File: src/rtl/gf2mz_mult_sched.sv
// Round-robin scheduler sharing one GF(2^m)[z] multiplier core among NREQ requesters.
// Optional performance counters are enabled with `define GF2MZ_SCHED_PERF_EN.
module gf2mz_mult_sched #(
  parameter int NREQ    = 2,
  parameter int SEL_W   = 1,
  parameter int TIMEOUT = 4096,
  parameter int CNT_W   = 16
) (
  input  logic             clk,
  input  logic             rst_b,
  input  logic [NREQ-1:0]  req,
  output logic [NREQ-1:0]  ack,
  output logic             err,
  output logic [NREQ-1:0]  grant,
  output logic [SEL_W-1:0] core_sel,
  output logic             core_start,
  input  logic             core_done,
  output logic             busy
`ifdef GF2MZ_SCHED_PERF_EN
  ,
  output logic [CNT_W-1:0] perf_ops,
  output logic [CNT_W-1:0] perf_busy_cyc
`endif
);

  typedef enum logic [1:0] {
    IDLE,
    START,
    WAIT,
    ACK
  } state_t;

  localparam logic             WD_EN   = (TIMEOUT != 0);
  localparam logic [CNT_W-1:0] WD_LAST = CNT_W'(TIMEOUT - 1);

  state_t           state;
  logic [CNT_W-1:0] wd_cnt;
  logic [SEL_W-1:0] last;
  logic [SEL_W-1:0] pick_idx;
  logic [SEL_W-1:0] cand;
  logic [NREQ-1:0]  pick_grant;
  logic             pick_valid;

  // Scan offsets from farthest to nearest so the requester closest after 'last' wins.
  always_comb begin
    pick_idx = '0;
    cand     = '0;
    for (int i = NREQ; i >= 1; i--) begin
      cand = SEL_W'((int'(last) + i) % NREQ);
      if (req[cand]) pick_idx = cand;
    end
  end

  assign pick_valid = |req;
  assign pick_grant = NREQ'(1) << pick_idx;

  always_ff @(posedge clk or negedge rst_b) begin
    if (!rst_b) begin
      state      <= IDLE;
      ack        <= '0;
      err        <= 1'b0;
      grant      <= '0;
      core_sel   <= '0;
      core_start <= 1'b0;
      busy       <= 1'b0;
      wd_cnt     <= '0;
      last       <= SEL_W'(NREQ - 1);
    end else begin
      ack        <= '0;
      err        <= 1'b0;
      core_start <= 1'b0;
      case (state)
        IDLE: begin
          if (pick_valid) begin
            state      <= START;
            grant      <= pick_grant;
            core_sel   <= pick_idx;
            core_start <= 1'b1;
            busy       <= 1'b1;
            last       <= pick_idx;
          end
        end
        START: begin
          state <= WAIT;
        end
        WAIT: begin
          // A real completion takes precedence over a watchdog expiry in the same cycle.
          if (core_done) begin
            state <= ACK;
            ack   <= grant;
          end else if (WD_EN && wd_cnt == WD_LAST) begin
            state <= ACK;
            ack   <= grant;
            err   <= 1'b1;
          end else begin
            wd_cnt <= wd_cnt + 1'b1;
          end
        end
        ACK: begin
          state  <= IDLE;
          grant  <= '0;
          busy   <= 1'b0;
          wd_cnt <= '0;
        end
        default: begin
          state <= IDLE;
        end
      endcase
    end
  end

`ifdef GF2MZ_SCHED_PERF_EN
  // Both counters stick at all-ones rather than wrapping.
  always_ff @(posedge clk or negedge rst_b) begin
    if (!rst_b) begin
      perf_ops      <= '0;
      perf_busy_cyc <= '0;
    end else begin
      if (|ack && perf_ops != '1) perf_ops <= perf_ops + 1'b1;
      if (busy && perf_busy_cyc != '1) perf_busy_cyc <= perf_busy_cyc + 1'b1;
    end
  end
`endif

endmodule

File: config.mk
export PLATFORM = asap7
export DESIGN_NAME = gf2mz_mult_sched
export DESIGN_NICKNAME = d
export VERILOG_FILES = /design/src/rtl/gf2mz_mult_sched.sv
export SDC_FILE = /design/constraint.sdc
export NUM_CORES = 1
export LEC_CHECK = 0
export BUFFER_PORTS_ARGS = -buffer_cell BUFx3_ASAP7_75t_R
export CAP_MARGIN = 20
export CORE_MARGIN = 0.5
export CORE_UTILIZATION = 63
export CORNER = BC
export DETAILED_ROUTE_END_ITERATION = 10
export PLACE_DENSITY = 0.95
export SYNTH_ARGS = -nofsm -noshare
export SYNTH_HDL_FRONTEND = slang
export SYNTH_SLANG_ARGS = --single-unit
File: constraint.sdc
# times in ps, capacitances in fF
create_clock -name clk -period 570 [get_ports clk]
set_clock_uncertainty 15 [all_clocks]
set_input_delay 114 -clock clk [delete_from_list [all_inputs] [get_ports clk]]
set_output_delay 114 -clock clk [all_outputs]
set_load 2 [all_outputs]
File: asap7_excerpts/config.mk
# Some lines of asap7/config.mk
# A value set with ?= is a default, which the design's own settings replace.
export DONT_USE_CELLS          = *x1p*_ASAP7* *xp*_ASAP7*
export DONT_USE_CELLS          += SDF* ICG*
export IO_PLACER_H             ?= M4
export IO_PLACER_V             ?= M5
export MIN_ROUTING_LAYER       ?= M2
export MIN_CLK_ROUTING_LAYER   ?= M4
export MAX_ROUTING_LAYER       ?= M7
File: asap7_excerpts/tech.lef
# Some lines of asap7/lef/asap7_tech_1x_201209.lef
LAYER M2
  TYPE ROUTING ;
  DIRECTION HORIZONTAL ;
  WIDTH 0.018 ;
  PITCH 0.045 0.036 ;
END M2
LAYER M3
  TYPE ROUTING ;
  DIRECTION VERTICAL ;
  PITCH 0.036 ;
  WIDTH 0.018 ;
END M3
LAYER M4
  TYPE ROUTING ;
  DIRECTION HORIZONTAL ;
  PITCH 0.048 ;
  WIDTH 0.024 ;
END M4
LAYER M5
  TYPE ROUTING ;
  DIRECTION VERTICAL ;
  PITCH 0.048 ;
  WIDTH 0.024 ;
END M5
LAYER M6
  TYPE ROUTING ;
  DIRECTION HORIZONTAL ;
  PITCH 0.064 ;
  WIDTH 0.032 ;
END M6
LAYER M7
  TYPE ROUTING ;
  DIRECTION VERTICAL ;
  PITCH 0.064 ;
  WIDTH 0.032 ;
  TYPE ROUTING ;
  DIRECTION VERTICAL ;
END M7
# Some lines of asap7/lef/asap7sc7p5t_28_R_1x_220121a.lef
SITE asap7sc7p5t
  CLASS CORE ;
  SIZE 0.054 BY 0.270 ;
END asap7sc7p5t
File: asap7_excerpts/setRC.tcl
# Some lines of asap7/setRC.tcl
# Resistance in kohm and capacitance in fF, per um of wire. Final timing uses extracted values instead.
set_layer_rc -layer M2 -resistance 4.62311E-02 -capacitance 1.84542E-01
set_layer_rc -layer M3 -resistance 3.63251E-02 -capacitance 1.53955E-01
set_layer_rc -layer M4 -resistance 2.03083E-02 -capacitance 1.89434E-01
set_layer_rc -layer M5 -resistance 1.93005E-02 -capacitance 1.71593E-01
set_layer_rc -layer M6 -resistance 1.18619E-02 -capacitance 1.76146E-01
set_layer_rc -layer M7 -resistance 1.25311E-02 -capacitance 1.47030E-01
set_wire_rc -signal -resistance 3.23151E-02 -capacitance 1.73323E-01
set_wire_rc -clock -resistance 5.13971E-02 -capacitance 1.44549E-01
File: asap7_excerpts/cells.lib
/* Parts of the Liberty data used for synthesis and timing (excerpt, values as in the source). It
   holds, for a selection of cell families, the type with the most total area after synthesis of run
   1. Some cells of the worst setup path after layout of run 1 are included. Some of that path's
   arcs have their delay table, with only the index points near the path's slews and loads. Of an
   arc's conditions, only those that set its delay on the path are kept. Units and nominal
   conditions, the same in each file, are given once. Other cells, attributes and tables are
   omitted. */
/* asap7/lib/NLDM/asap7sc7p5t_AO_RVT_FF_nldm_211120.lib.gz */
library (asap7sc7p5t_AO_RVT_FF_nldm_211120) {
  delay_model : table_lookup;
  capacitive_load_unit (1,ff);
  leakage_power_unit : "1pW";
  time_unit : "1ps";
  voltage_unit : "1V";
  nom_temperature : 0;
  nom_voltage : 0.77;
  operating_conditions (PVT_0P77V_0C) {
    process : 1;
    temperature : 0;
    voltage : 0.77;
  }
  lu_table_template (delay_template_7x7_x1) {
    variable_1 : input_net_transition;
    variable_2 : total_output_net_capacitance;
  }
  cell (AO21x1_ASAP7_75t_R) {
    area : 0.08748;
    leakage_power () {
      value : 82.0151;
    }
    pin (Y) {
      direction : output;
      function : "(A1 * A2) + (B)";
    }
    pin (A1) {
      direction : input;
      capacitance : 0.620008;
    }
    pin (A2) {
      direction : input;
      capacitance : 0.634173;
    }
    pin (B) {
      direction : input;
      capacitance : 0.634463;
    }
  }
  cell (AO32x1_ASAP7_75t_R) {
    area : 0.11664;
    pin (Y) {
      direction : output;
      function : "(A1 * A2 * A3) + (B1 * B2)";
      timing () {
        related_pin : "A3";
        timing_sense : positive_unate;
        timing_type : combinational;
        when : "(A1 * A2 * !B1 * !B2)";
        cell_rise (delay_template_7x7_x1) {
          index_1 ("5, 10, 20");
          index_2 ("0.72, 1.44");
          values ( \
            "17.1115, 19.6371", \
            "17.8374, 20.3667", \
            "19.0738, 21.6001" \
          );
        }
      }
    }
    pin (A1) {
      direction : input;
      capacitance : 0.555933;
    }
    pin (A2) {
      direction : input;
      capacitance : 0.469737;
    }
    pin (A3) {
      direction : input;
      capacitance : 0.517448;
    }
    pin (B1) {
      direction : input;
      capacitance : 0.485909;
    }
    pin (B2) {
      direction : input;
      capacitance : 0.443089;
    }
  }
}
/* asap7/lib/NLDM/asap7sc7p5t_OA_RVT_FF_nldm_211120.lib.gz */
library (asap7sc7p5t_OA_RVT_FF_nldm_211120) {
  lu_table_template (delay_template_7x7_x1) {
    variable_1 : input_net_transition;
    variable_2 : total_output_net_capacitance;
  }
  cell (OAI21x1_ASAP7_75t_R) {
    area : 0.11664;
    pin (Y) {
      direction : output;
      function : "(!A1 * !A2) + (!B)";
      timing () {
        related_pin : "A2";
        timing_sense : negative_unate;
        timing_type : combinational;
        cell_rise (delay_template_7x7_x1) {
          index_1 ("10, 20, 40");
          index_2 ("11.52, 23.04");
          values ( \
            "36.3768, 65.5727", \
            "38.8103, 68.0325", \
            "43.4584, 72.717" \
          );
        }
      }
    }
    pin (A1) {
      direction : input;
      capacitance : 1.23921;
    }
    pin (A2) {
      direction : input;
      capacitance : 1.07892;
    }
    pin (B) {
      direction : input;
      capacitance : 1.37889;
    }
  }
}
/* asap7/lib/NLDM/asap7sc7p5t_SIMPLE_RVT_FF_nldm_211120.lib.gz */
library (asap7sc7p5t_SIMPLE_RVT_FF_nldm_250407) {
  lu_table_template (delay_template_7x7) {
    variable_1 : input_net_transition;
    variable_2 : total_output_net_capacitance;
  }
  cell (AND3x1_ASAP7_75t_R) {
    area : 0.08748;
    cell_leakage_power : 64.4823;
    leakage_power () {
      value : 64.4823;
    }
    pin (Y) {
      direction : output;
      function : "(A * B * C)";
    }
    pin (A) {
      direction : input;
      capacitance : 0.653322;
    }
    pin (B) {
      direction : input;
      capacitance : 0.612447;
    }
    pin (C) {
      direction : input;
      capacitance : 0.645417;
    }
  }
  cell (OR3x2_ASAP7_75t_R) {
    area : 0.10206;
    pin (Y) {
      direction : output;
      function : "(A) + (B) + (C)";
      timing () {
        related_pin : "A";
        timing_sense : positive_unate;
        timing_type : combinational;
        cell_fall (delay_template_7x7) {
          index_1 ("20, 40");
          index_2 ("2.88, 5.76, 11.52");
          values ( \
            "29.7121, 34.4338, 42.3575", \
            "35.246, 39.9826, 47.9098" \
          );
        }
      }
    }
    pin (A) {
      direction : input;
      capacitance : 0.654571;
    }
    pin (B) {
      direction : input;
      capacitance : 0.613134;
    }
    pin (C) {
      direction : input;
      capacitance : 0.643408;
    }
  }
  cell (OR3x4_ASAP7_75t_R) {
    area : 0.13122;
    pin (Y) {
      direction : output;
      function : "(A) + (B) + (C)";
      timing () {
        related_pin : "C";
        timing_sense : positive_unate;
        timing_type : combinational;
        cell_rise (delay_template_7x7) {
          index_1 ("40, 80, 160");
          index_2 ("2.88, 5.76, 11.52");
          values ( \
            "25.5075, 28.0557, 32.3834", \
            "31.7919, 34.479, 38.8971", \
            "39.4768, 42.4062, 47.0668" \
          );
        }
      }
    }
    pin (A) {
      direction : input;
      capacitance : 0.654447;
    }
    pin (B) {
      direction : input;
      capacitance : 0.61331;
    }
    pin (C) {
      direction : input;
      capacitance : 0.642274;
    }
  }
  cell (OR4x2_ASAP7_75t_R) {
    area : 0.11664;
    pin (Y) {
      direction : output;
      function : "(A) + (B) + (C) + (D)";
      timing () {
        related_pin : "D";
        timing_sense : positive_unate;
        timing_type : combinational;
        cell_fall (delay_template_7x7) {
          index_1 ("20, 40, 80");
          index_2 ("5.76, 11.52");
          values ( \
            "42.398, 50.9912", \
            "45.0362, 53.6431", \
            "49.1391, 57.9138" \
          );
        }
      }
    }
    pin (A) {
      direction : input;
      capacitance : 0.656953;
    }
    pin (B) {
      direction : input;
      capacitance : 0.61397;
    }
    pin (C) {
      direction : input;
      capacitance : 0.611683;
    }
    pin (D) {
      direction : input;
      capacitance : 0.629715;
    }
  }
}
/* asap7/lib/NLDM/asap7sc7p5t_SEQ_RVT_FF_nldm_220123.lib */
library (asap7sc7p5t_SEQ_RVT_FF_nldm_220123) {
  lu_table_template (delay_template_7x7) {
    variable_1 : input_net_transition;
    variable_2 : total_output_net_capacitance;
  }
  cell (DFFASRHQNx1_ASAP7_75t_R) {
    area : 0.37908;
    leakage_power () {
      value : 190.671;
    }
    pin (QN) {
      direction : output;
      function : "IQN";
      timing () {
        related_pin : "CLK";
        timing_sense : non_unate;
        timing_type : rising_edge;
        cell_fall (delay_template_7x7) {
          index_1 ("10, 20, 40, 80");
          index_2 ("2.88, 5.76");
          values ( \
            "48.2945, 57.9249", \
            "51.0991, 60.73", \
            "55.2367, 64.8754", \
            "60.7485, 70.3828" \
          );
        }
      }
    }
    pin (CLK) {
      direction : input;
      capacitance : 0.503152;
    }
    pin (D) {
      direction : input;
      capacitance : 0.623429;
    }
    pin (RESETN) {
      direction : input;
      capacitance : 0.802909;
    }
    pin (SETN) {
      direction : input;
      capacitance : 1.16446;
    }
    ff (IQN,IQNN) {
      clear : "!SETN";
      clocked_on : "CLK";
      next_state : "!D";
      preset : "!RESETN";
    }
  }
}
---- After elaboration in Yosys (flattened, before gate mapping) ----
Index checks and enable logic that the tools add are counted.
Widths: inputs -> output; s select.
operators by class
  $add $sub $neg .......................... 3
  $lt $le $gt $ge ......................... 2
  equality and inequality tests ........... 8
  shifts and indexed selects .............. 1
  mux-type cells .......................... 25
  reduce and logical (&&, ||, !) cells .... 8
operator list
  kind                   count
  $mux 16                2
  $pmux 16 s2            1
  $add 16x1->16 const B  1
  $eq 16x12->1 const B   1
  $mux 2                 7
  $mux 1                 12
  $pmux 2 s4             1
  $ne 2x2->1 const B     3
  $reduce_and 2->1       3
  $eq 2x2->1 const B     2
  $lt 1x2->1 const B     2
  $pmux 2 s2             1
  $reduce_bool 2->1      2
  $ne 3x3->1 const B     1
  $reduce_and 3->1       1
  $add 1x1->1 const B    2
  $eq 2x1->1 const B     1
  $logic_not 2->1        1
  $pmux 1 s2             1
  $reduce_or 2->1        1
  $shl 1x1->2 const A    1
word-level totals
  flip-flop bits (word level) ............. 27
  input port bits ......................... 5
  output and inout port bits .............. 8
  logic and storage cells ................. 56

---- Depth between registers and ports, before layout ----
Gate-level depths: netlist of run 1.
  depth in word-level cells ............... 8
  depth in mapped cells ................... 6
  mapped depth without buffers ............ 5

---- Worst setup path before layout of run 1 ----
No wires, ideal clock.
  path kind ............................... in2reg
  start ................................... in core_done
  end ..................................... reg wd_cnt[15]
  library setup time ...................... 14.9 ps
  arrival time ............................ 215.3 ps
  data required time ...................... 540.1 ps
  setup slack ............................. 324.8 ps
  cell stages on the path ................. 6
  buffers on the path ..................... 1
  cells stage by stage .................... NOR2x1 > AND2x2 > OA21x2 > BUFx3 > AND3x1 > AO221x1
on the way
  word-level cells in the longest chain between the ends .. 2
ends and longest elaborated chain
  item                        line  source
  from (decl)                 17    input logic core_done,
  $ne 2x2->1 (no line)        --
  $reduce_and 3->1 (no line)  --
  to (signal assigned)        96    wd_cnt <= wd_cnt + 1'b1;
  to (decl)                   37    logic [CNT_W-1:0] wd_cnt;
Every way passes these cells.
A chain may end at the register's enable or synchronous reset.

---- Worst setup path in the final report of run 1 ----
  start ................................... reg wd_cnt[0]
  end ..................................... reg wd_cnt[2]
on the way
  word-level cells in the longest chain between the ends .. 4
  elaborated cells on any way between the ends .. 7
  classes of those cells .................. 1 x add/sub; 2 x eq/ne; 3 x mux; 1 x reduce/logical
ends and longest elaborated chain
  item           line  source
  $add 16x1->16  96
  $mux 16        91    end else if (WD_EN && wd_cnt == WD_LAST) begin
  $mux 16        88    if (core_done) begin
  $pmux 16 s2    72    case (state)
Parallel ways exist; a longest one is shown, timed or not. The select of a mux whose other input is x is not followed.

---- Use of the excerpt's cells after synthesis of run 1 ----
instances and area
  cell                           count  total area (µm²)
  DFFASRHQNx1                    27     10.235
  AND3x1                         12     1.050
  AO21x1                         12     1.050
  OAI21x1                        8      0.933
  OR3x4                          4      0.525
  AO32x1                         4      0.467
  OR4x2                          4      0.467
  OR3x2                          1      0.102
  types not in the excerpt (21)  75     6.459
  total                          147    21.287

---- Cell delays on the worst setup path of the routed design of run 1 ----
Extracted parasitics: loads include the wires, and delays are computed at the effective capacitance, not at the whole load.
start of the path
  path kind ............................... reg2reg
  clock arrival at the launching flip-flop .. 36.6 ps
arcs
  cell         timing arc  transitions   wire delay to the input (ps)  input slew (ps)  output load (fF)  cell delay (ps)  arrival at the output (ps)
  DFFASRHQNx1  CLK -> QN   rise -> fall  0.0                           30.4             4.46              58.4             95.0
  OR4x2        D -> Y      fall -> fall  0.2                           36.2             6.50              45.2             140.3
  OR3x2        A -> Y      fall -> fall  1.0                           26.7             6.42              36.7             178.1
  OAI21x1      A2 -> Y     fall -> rise  0.9                           24.1             14.74             46.7             225.6
  OR3x4        C -> Y      rise -> rise  3.4                           94.9             0.80              31.2             260.2
  AO32x1       A3 -> Y     rise -> rise  0.1                           8.6              0.87              18.1             278.4
end of the path
  arrival time ............................ 278.5 ps
  data required time ...................... 581.5 ps
  setup slack ............................. 303.0 ps

==> run summary, run 1 <==
First-pass GRT wire length: 558 µm
Post-Route WL: 323 µm
DRC: 0
WP data arrival: 279 ps
Cell variety after synth: 29
Register area share after synthesis: 48.1%
Max-slew violation total from the final report: 0
Hold WS: 26.5 ps
Post-DP HPWL: 249 µm
YS warnings: 1
Post-cts gate resize count: 0
M2 Wirelength: 113 µm
WL/cell: 1.43 µm
Slew HR: 70.3%
Crit path capture: wd_cnt[2]
Crit path kind: flop to flop
Lkg Pwr: 0.0115 µW
Crit path required time: 582 ps
M3 routed wirelength: 170 µm
IO Count: 13
Pwr Density: 8710 nW/µm²
Setup violations, final: 0
FF-to-FF End: wd_cnt[2]
RSZ-0062 raised after global routing: false
Period utilization: 46.8%
Reg clk slew, reported paths: 30 ps
Final Net Count: 190
CTS tree: built
Placed Instance Area: 24.2 µm²
Fill cells: 159
DIE AREA: 46.4 µm²
GR Util All Layers: 9.90%
Crit path from: wd_cnt[0]
Syn Area/Cell: 0.145 µm²
Maximum VDD drop: 6010 µV
Peak fanout along the critical path: 16
Startpoint Class: flop
Async set or reset register ratio after synthesis: 100%
Initial core utilization: 65.6%
Root Buffer: BUFx2
Via Count: 1,466
Clock buffer depth: 2
Total gr overflow: 0
Num CTS Buffers: 3
Hold_buf cts: 0
Worst hold stages: 1
Port Buffers: 12
Reg-to-reg slack, setup: 303 ps
Post-CTS Setup Bufs: 0
Worst-Margin Slew: 95.0 ps
CP Capture Type: flop
Die H: 6.81 µm
Post-Syn Area: 21.3 µm²
Post-route cell area: 24.5 µm²
Share of cells above drive strength 1: 25.0%
Reg2reg start: wd_cnt[0]
Area Growth Syn to Fin: 14.9%
M4 wire length: 32 µm
Reg2reg path depth: 5
Largest net degree at the start of global routing: 28
Layout Cells excl Fill: 226
Drt pass-1 iters: 2
Vias per cell: 6.49
#FFs+latches synth: 27
Syn Inst Count: 147
Yosys top cell by area: DFFASRHQNx1
Vias in the first global route: 1,300
Final Hold Fails: 0
TNS Setup: 0 ps
Clock latency on the worst-skew pair: 37 ps
ANT nets after route: 0
Minimum clock period: 267 ps
Initial drt markers: 22
Top cells by area, synth: DFFASRHQNx1, AND3x1, AO21x1
Rows: 21
CTS Sinks: 27
Max-Cap Viols: 0
Fmax: 3.75 GHz
Die W: 6.81 µm
Post-synth top area share: 48.1%
N_diodes: 0
Routability cong.: 0.508
H-tree levels: 1
Cells after DPL: 222
Worst Hold Class: flop to flop
Top FF cell, synth: DFFASRHQNx1
Outcome: completed
Core Area: 32.5 µm²
-- power by group --
part | switching, µW | internal, µW | leakage, µW | total [µW]
clock | 20.0 | 9.45 | 0.000174 | 29.5
sequential | 18.4 | 70.6 | 0.00284 | 88.9
combinational | 49.9 | 44.7 | 0.00853 | 94.7
-- cells in the mapped netlist, types with 2 or more instances --
cell	count
DFFASRHQNx1	27
INVx1	22
AND3x1	12
AO21x1	12
OAI21x1	8
NOR2x1	6
OA21x2	6
AND2x2	5
NAND2x1	5
AO32x1	4
OR3x4	4
OR4x1	4
OR4x2	4
AOI21x1	3
OA211x2	3
AND4x1	2
AOI22x1	2
BUFx2	2
BUFx6f	2
OR2x2	2
OR2x4	2
OR3x1	2
XOR2x2	2
-- cell usage in the layout, fill, tap and decap left out, types with 3 or more instances in the layout --
| cell | Yosys | routed |
|---|---|---|
| OR3x4 | 4 | 4 |
| BUFx2 | 2 | 4 |
| OA211x2 | 3 | 3 |
| AO21x1 | 12 | 12 |
| AO32x1 | 4 | 4 |
| NAND2x1 | 5 | 5 |
| OAI21x1 | 8 | 8 |
| NOR2x1 | 6 | 6 |
| DFFASRHQNx1 | 27 | 27 |
| AND3x1 | 12 | 12 |
| OR4x1 | 4 | 4 |
| OR4x2 | 4 | 4 |
| BUFx3 | 1 | 12 |
| INVx1 | 22 | 22 |
| AOI21x1 | 3 | 3 |
| AND2x2 | 5 | 5 |
| OA21x2 | 6 | 6 |
| TIEHIx1 | 1 | 27 |
-- metal layers --
metal / share of wire (%) / GRT usage (%)
M5: 2.2 / 3.10
M6: 0 / 0
M4: 9.9 / 1.24
M3: 53 / 20.4
M7: 0 / 0
M2: 35 / 24.3
-- worst max-delay path, cell delays in order, from the launching register on --
cell	delay, ps
DFFASRHQNx1	58
OR4x2	45
OR3x2	37
OAI21x1	47
OR3x4	31
AO32x1	18
-- stage by stage --
step	power, µW	worst slack, ps	utilization (%)
after CTS	213	308	75.4
after floorplan	172	325	-
after global routing	220	299	75.4
after detailed placement	185	297	74.5
after global placement	182	301	74.5
final	213	303	75.4
-- worst min-delay path by stage --
stage,start,endpoint,slack [ps]
global route,grant[0],ack[0],28
global placement,grant[0],ack[0],25
finish,grant[0],ack[0],27
CTS,grant[0],ack[0],27
floorplan,grant[0],ack[0],24
detailed placement,grant[0],ack[0],27
-- sequential cells by signal, summed over array words and instances (netlist names) --
register / cells
wd_cnt: 16
ack: 2
grant: 2
state: 2
busy: 1
core_sel: 1
core_start: 1
err: 1
last: 1
-- cell type report --
| cell class | instances | area, µm² | area share, % |
|---|---|---|---|
| tie cells | 27 | 1.18 | 4.83 |
| inverters | 22 | 0.962 | 3.93 |
| clock buffers | 4 | 0.292 | 1.19 |
| multi-input cells | 92 | 9.52 | 38.9 |
| repair buffers | 12 | 1.05 | 4.29 |
| well taps | 42 | 1.22 | 5.01 |
| flip-flops and latches | 27 | 10.2 | 41.8 |
-- logic make-up after synthesis --
group	count (synthesis)	share of synthesized area, %
buf+inv	27	6.99
xor+xnor	2	1.51
simple gates	50	23.0
flops	27	48.1
other cells	1	0.205
compound gates	40	20.2
(Power assumes the default switching activity.)
==> run 2: changes to the inputs <==
--- a/config.mk
+++ b/config.mk
@@ -5,13 +5,14 @@
 export SDC_FILE = /design/constraint.sdc
 export NUM_CORES = 1
 export LEC_CHECK = 0
+export ABC_AREA = 1
 export BUFFER_PORTS_ARGS = -buffer_cell BUFx3_ASAP7_75t_R
 export CAP_MARGIN = 20
 export CORE_MARGIN = 0.5
-export CORE_UTILIZATION = 63
+export CORE_UTILIZATION = 54
 export CORNER = BC
 export DETAILED_ROUTE_END_ITERATION = 10
-export PLACE_DENSITY = 0.95
+export PLACE_DENSITY = 0.87
 export SYNTH_ARGS = -nofsm -noshare
 export SYNTH_HDL_FRONTEND = slang
 export SYNTH_SLANG_ARGS = --single-unit
==> constraint.sdc (replaced) <==
# times in ps, capacitances in fF
create_clock -name clk -period 210 [get_ports clk]
set_clock_uncertainty 15 [all_clocks]
set_input_delay 42 -clock clk [delete_from_list [all_inputs] [get_ports clk]]
set_output_delay 42 -clock clk [all_outputs]
set_load 2 [all_outputs]
==> run summary, run 2 <==
Outcome: completed
Share of cells above drive strength 1: 28.9%
XOR/XNOR Fraction of Synth Area: 4.41%
Multi-input gate area: 13.5 µm²
Top-count cell post-synth: INVx1
#FFs+latches synth: 27
YS warnings: 1
Post-synth top area share: 40.2%
N_diodes: 0
Largest net degree at the start of global routing: 18
Net Sw Frac: 43.7%
Async set or reset register ratio after synthesis: 100%
Port Buffers: 12
Root Buffer: BUFx2
CP Capture Type: flop
Post-DP HPWL: 311 µm
Share of total power in combinational logic: 51.1%
Syn Inst Count: 184
Internal power: 355 µW
Placed Instance Area: 30.0 µm²
H-tree levels: 1
ANT nets after route: 0
Final Net Count: 255
Die H: 7.87 µm
WL/cell: 1.29 µm
Register area share after synthesis: 40.2%
Startpoint Class: flop
Setup violations, final: 0
Most frequent cells in the layout: BUFx3, INVx1, DFFASRHQNx1, TIEHIx1, NOR2x1
GR Util All Layers: 8.65%
Vias per cell: 5.54
Initial drt markers: 14
Place WS: 2.76 ps
Period utilization: 97.9%
Routability cong.: 0.531
Power share of the sequential group: 34.9%
Net Sw Power: 276 µW
Lkg Pwr: 0.0161 µW
Largest register FFs: 16
Die W: 7.87 µm
Max-slew violation total from the final report: 0
Post-route cell area: 31.3 µm²
DRC: 0
Syn Area/Cell: 0.138 µm²
Most common cell after layout, fill and taps aside: BUFx3
Drt pass-1 iters: 2
Yosys top cell by area: DFFASRHQNx1
Pwr Density: 20,100 nW/µm²
Register area: 10.2 µm²
Fill cells: 232
Via Count: 1,655
Worst Hold Class: input port to asynchronous set/reset pin
Cell variety after synth: 22
Minimum clock period: 206 ps
Final worst slack: 4.45 ps
TNS Setup: 0 ps
Core Area: 45.9 µm²
Vias in the first global route: 1,543
Final Hold Fails: 0
Total power: 631 µW
Rows: 25
Hold WS: 4.25 ps
Register name with the most flops: wd_cnt
WP data arrival: 218 ps
Maximum VDD drop: 5240 µV
Post-Syn Area: 25.5 µm²
Worst-Margin Slew: 52.6 ps
Reg clk slew, reported paths: 34 ps
Clock buffer depth: 2
Fmax: 4.86 GHz
Total gr overflow: 0
Area Growth Syn to Fin: 23.1%
Peak fanout along the critical path: 14
Clock network fraction of total power: 13.9%
Crit path kind: flop to flop
Num CTS Buffers: 3
Crit path required time: 222 ps
CTS tree: built
Post-Route WL: 386 µm
Simple-gate share of the synthesized area: 33.1%
Initial core utilization: 55.5%
First-pass GRT wire length: 651 µm
Max-Cap Viols: 0
Top cells by area, synth: DFFASRHQNx1, NAND2x1, NOR2x1
Adder-cell share of the synthesized area: 0%
Top FF cell, synth: DFFASRHQNx1
IO Count: 13
DIE AREA: 61.9 µm²
Largest family of logic cells by synthesized area: simple AND/OR/NAND/NOR gates
Slew HR: 83.6%
Clock latency on the worst-skew pair: 40 ps
CTS Sinks: 27
Compound-Gate Fraction of Synth Area: 15.4%
Post-synth top cells: INVx1, DFFASRHQNx1, NAND2x1, NOR2x1, OAI21x1
[run 2: cell count changes after synthesis, moves of 6 or more]
| cell | delta |
|---|---|
| OA21x2 | -6 |
| AOI21x1 | +8 |
| NAND2x1 | +21 |
| AO21x1 | -6 |
| NAND2x2 | +12 |
| AND3x1 | -8 |
| OAI21x1 | +9 |
| INVx1 | +7 |
| NOR2x1 | +20 |
[run 2: worst paths after layout]
path | slack [ps] | cells after the start | to | startpoint
setup / recovery | 4 | 8 | wd_cnt[14] | wd_cnt[2]
hold / removal | 4 | 3 | wd_cnt[2] | rst_b
setup reg to reg | 4 | 8 | wd_cnt[14] | wd_cnt[2]
hold reg to reg | 26 | 1 | ack[0] | grant[0]
max in group asynchronous | 128 | 4 | wd_cnt[12] | rst_b
min in group clk | 6 | 3 | err | core_done
[run 2: cells by family (layout without fill, tap and decap cells)]
logic type,after synthesis,in the layout
other,1,27
and+or+nand+nor,82,82
buffers and inverters,32,71
DFF,27,27
xor gates and xnor gates,7,7
AOI/OAI and AO/OA,35,35
[run 2: power by group through the flow]
stage                     sequential [µW]  clock, µW  combinational [µW]
after floorplan                       233          0                 225
after global placement                224          0                 299
after detailed placement              226          0                 302
after CTS                             221       89.1                 308
after global routing                  223       95.4                 336
final                                 220       87.9                 322
[run 2: timing repair]
action / 4_1_cts / 5_1_grt
endpoints found under the hold margin: 28 / 0
pin swaps: 0 / 1
hold buffers: 5 / 0
setup buffers: 1 / 5
gates resized for setup: 0 / 2
endpoints found under the setup margin: 7 / 12
[run 2: area by class of cell]
cell class	instances	area share, %
clock buffer	3	0.698
clock inverter	1	0.326
inverter	30	4.28
multi-input combinational	124	43.2
sequential	27	32.7
tap	50	4.65
tie	27	3.77
timing repair buffer	37	10.5
[run 2: metal layers]
layer  up-vias  wire, µm  GRT usage (%)
M7           -         0              0
M6           0         0              0
M5           0         7           2.21
M4          13        28           1.26
M3          81       210           18.7
M2         894       138           19.7
M1         667         -              -
[run 2: per-stage QoR]
step | util, % | instances
finish | 68.3 | 299
global route | 68.3 | 299
CTS | 67.0 | 294
detailed placement | 65.4 | 284
global placement | 65.4 | 284
floorplan | - | 210
[run 2: worst max-delay path, cell delays in order, from the launching register on]
cell,delay [ps]
DFFASRHQNx1,52
NOR2x1,23
AND2x4,21
NAND2x2,11
NOR2x2,11
AOI21x1,11
BUFx10,24
OAI21x1,12
NAND2x1,9
==> run 3: changes to the inputs <==
--- a/config.mk
+++ b/config.mk
@@ -13,6 +13,7 @@
 export CORNER = BC
 export DETAILED_ROUTE_END_ITERATION = 10
 export PLACE_DENSITY = 0.87
+export SETUP_SLACK_MARGIN = 50.0
 export SYNTH_ARGS = -nofsm -noshare
 export SYNTH_HDL_FRONTEND = slang
 export SYNTH_SLANG_ARGS = --single-unit
==> run summary, run 3 (synthesis gave the netlist of run 2 again) <==
GR Util All Layers: 9.32%
Crit path required time: 221 ps
DIE AREA: 61.9 µm²
Vias in the first global route: 1,633
Max stage delay on crit path: 54 ps
Largest net degree at the start of global routing: 21
Critical path buffer and inverter count: 2
Reg2reg path depth: 8
FF-to-FF End: wd_cnt[15]
Die W: 7.87 µm
Period utilization: 93.9%
Fmax: 5.07 GHz
Area Growth Syn to Fin: 33.0%
CP Capture Type: flop
Pwr Density: 19,800 nW/µm²
Startpoint Class: flop
Root Buffer: BUFx2
Placed Instance Area: 30.0 µm²
Worst-Margin Slew: 46.5 ps
Rows: 25
Largest register FFs: 16
CTS tree: built
Most common cell after layout, fill and taps aside: BUFx3
Via Count: 1,776
Worst Hold Class: input port to flop
CP max stage cell: DFFASRHQNx1
Worst hold stages: 3
CTS Sinks: 27
Share of cells above drive strength 1: 37.0%
Peak fanout along the critical path: 4
Total gr overflow: 0
Final Net Count: 276
Hold WS: 1.95 ps
Crit path kind: flop to flop
Final Hold Fails: 0
Register name with the most flops: wd_cnt
ANT nets after route: 0
Initial core utilization: 55.5%
Max-Cap Viols: 0
Vias per cell: 5.55
Num CTS Buffers: 3
Die H: 7.87 µm
Origin of the worst min-delay path: req[1]
First-pass GRT wire length: 701 µm
Ordered cell list for the critical path: BUFx3 > NOR2x1 > NAND2x1 > NOR2x1 > BUFx3 > AND3x1 > OAI21x1 > NAND2x1
N_diodes: 0
Largest delay share family, worst path: simple AND/OR/NAND/NOR gates
Max-slew violation total from the final report: 0
Port Buffers: 12
Worst hold endpoint: core_start
Routability cong.: 0.518
Clock buffer depth: 2
WP data arrival: 209 ps
Reg2reg start: wd_cnt[5]
Setup violations, final: 0
Post-route cell area: 33.9 µm²
WL/cell: 1.31 µm
Reg-to-reg slack, setup: 13 ps
Maximum VDD drop: 4660 µV
Post-DP HPWL: 295 µm
Slew HR: 85.5%
DRC: 0
Drt pass-1 iters: 2
H-tree levels: 1
Outcome: completed
RSZ-0062 raised after global routing: true
Reg clk slew, reported paths: 37 ps
Initial drt markers: 21
Total power: 672 µW
Lkg Pwr: 0.0191 µW
IO Count: 13
Most frequent cells in the layout: BUFx3, INVx1, DFFASRHQNx1, TIEHIx1, NOR2x1
Minimum clock period: 197 ps
Core Area: 45.9 µm²
Post-Route WL: 420 µm
Clock latency on the worst-skew pair: 39 ps
## run 3: layout make-up
type                       instances  area [µm²]
inverter                          30        1.37
sequential                        27        10.2
clock buffer                       3       0.219
tap                               50        1.46
clock inverter                     1      0.0875
fill                             226        12.1
timing repair buffer              58        5.42
multi-input combinational        124        13.9
tie                               27        1.18
## run 3: worst min-delay path: stages
cell and delay [ps]:
BUFx3 10, INVx1 7, AOI21x1 13
## run 3: worst max-delay path by stage
stage                         start         end  slack [ps]  cells after the start
after global placement    wd_cnt[5]  wd_cnt[13]          11                      9
after floorplan           wd_cnt[0]   wd_cnt[0]          -8                      8
after CTS                 wd_cnt[0]  wd_cnt[14]          14                      8
final                     wd_cnt[5]  wd_cnt[15]          13                      8
after global routing      wd_cnt[0]  wd_cnt[15]           7                      8
after detailed placement  wd_cnt[5]  wd_cnt[15]           8                      9
## run 3: layer usage
layer  vias to the layer above  share of wire [%]  global-route usage [%]  wire length [µm]
M6                           0                  0                       0                 0
M1                         708                  -                       -                 -
M5                           0                3.1                    3.38                13
M7                           -                  0                       0                 0
M3                          93                 54                    19.2               225
M4                          17                7.9                    1.33                33
M2                         958                 35                    21.5               148
## run 3: timing repair
action,CTS,global route
setup buffers,15,12
pin swaps,6,18
gates resized for setup,10,5
cloned,1,0
setup endpoints to repair,30,31
endpoints found under the hold margin,28,0
hold buffers,4,0
## run 3: through the flow
stage          worst slack [ps]  utilization [%]  instances  setup TNS (ps)
4_1_cts                    13.6             71.0        308               0
5_1_grt                    7.25             73.7        320               0
2_1_floorplan             -8.34                -        210           -78.0
3_3_place_gp               10.9             65.4        284               0
6_report                   12.8             73.7        320               0
3_5_place_dp               7.70             65.4        284               0
## run 3: power by group
| part | leakage (µW) | total (µW) | switching [µW] | internal, µW |
|---|---|---|---|---|
| Combinational | 0.0161 | 370 | 201 | 170 |
| Sequential | 0.00283 | 215 | 21.9 | 193 |
| Clock | 0.000196 | 86.0 | 62.8 | 23.2 |
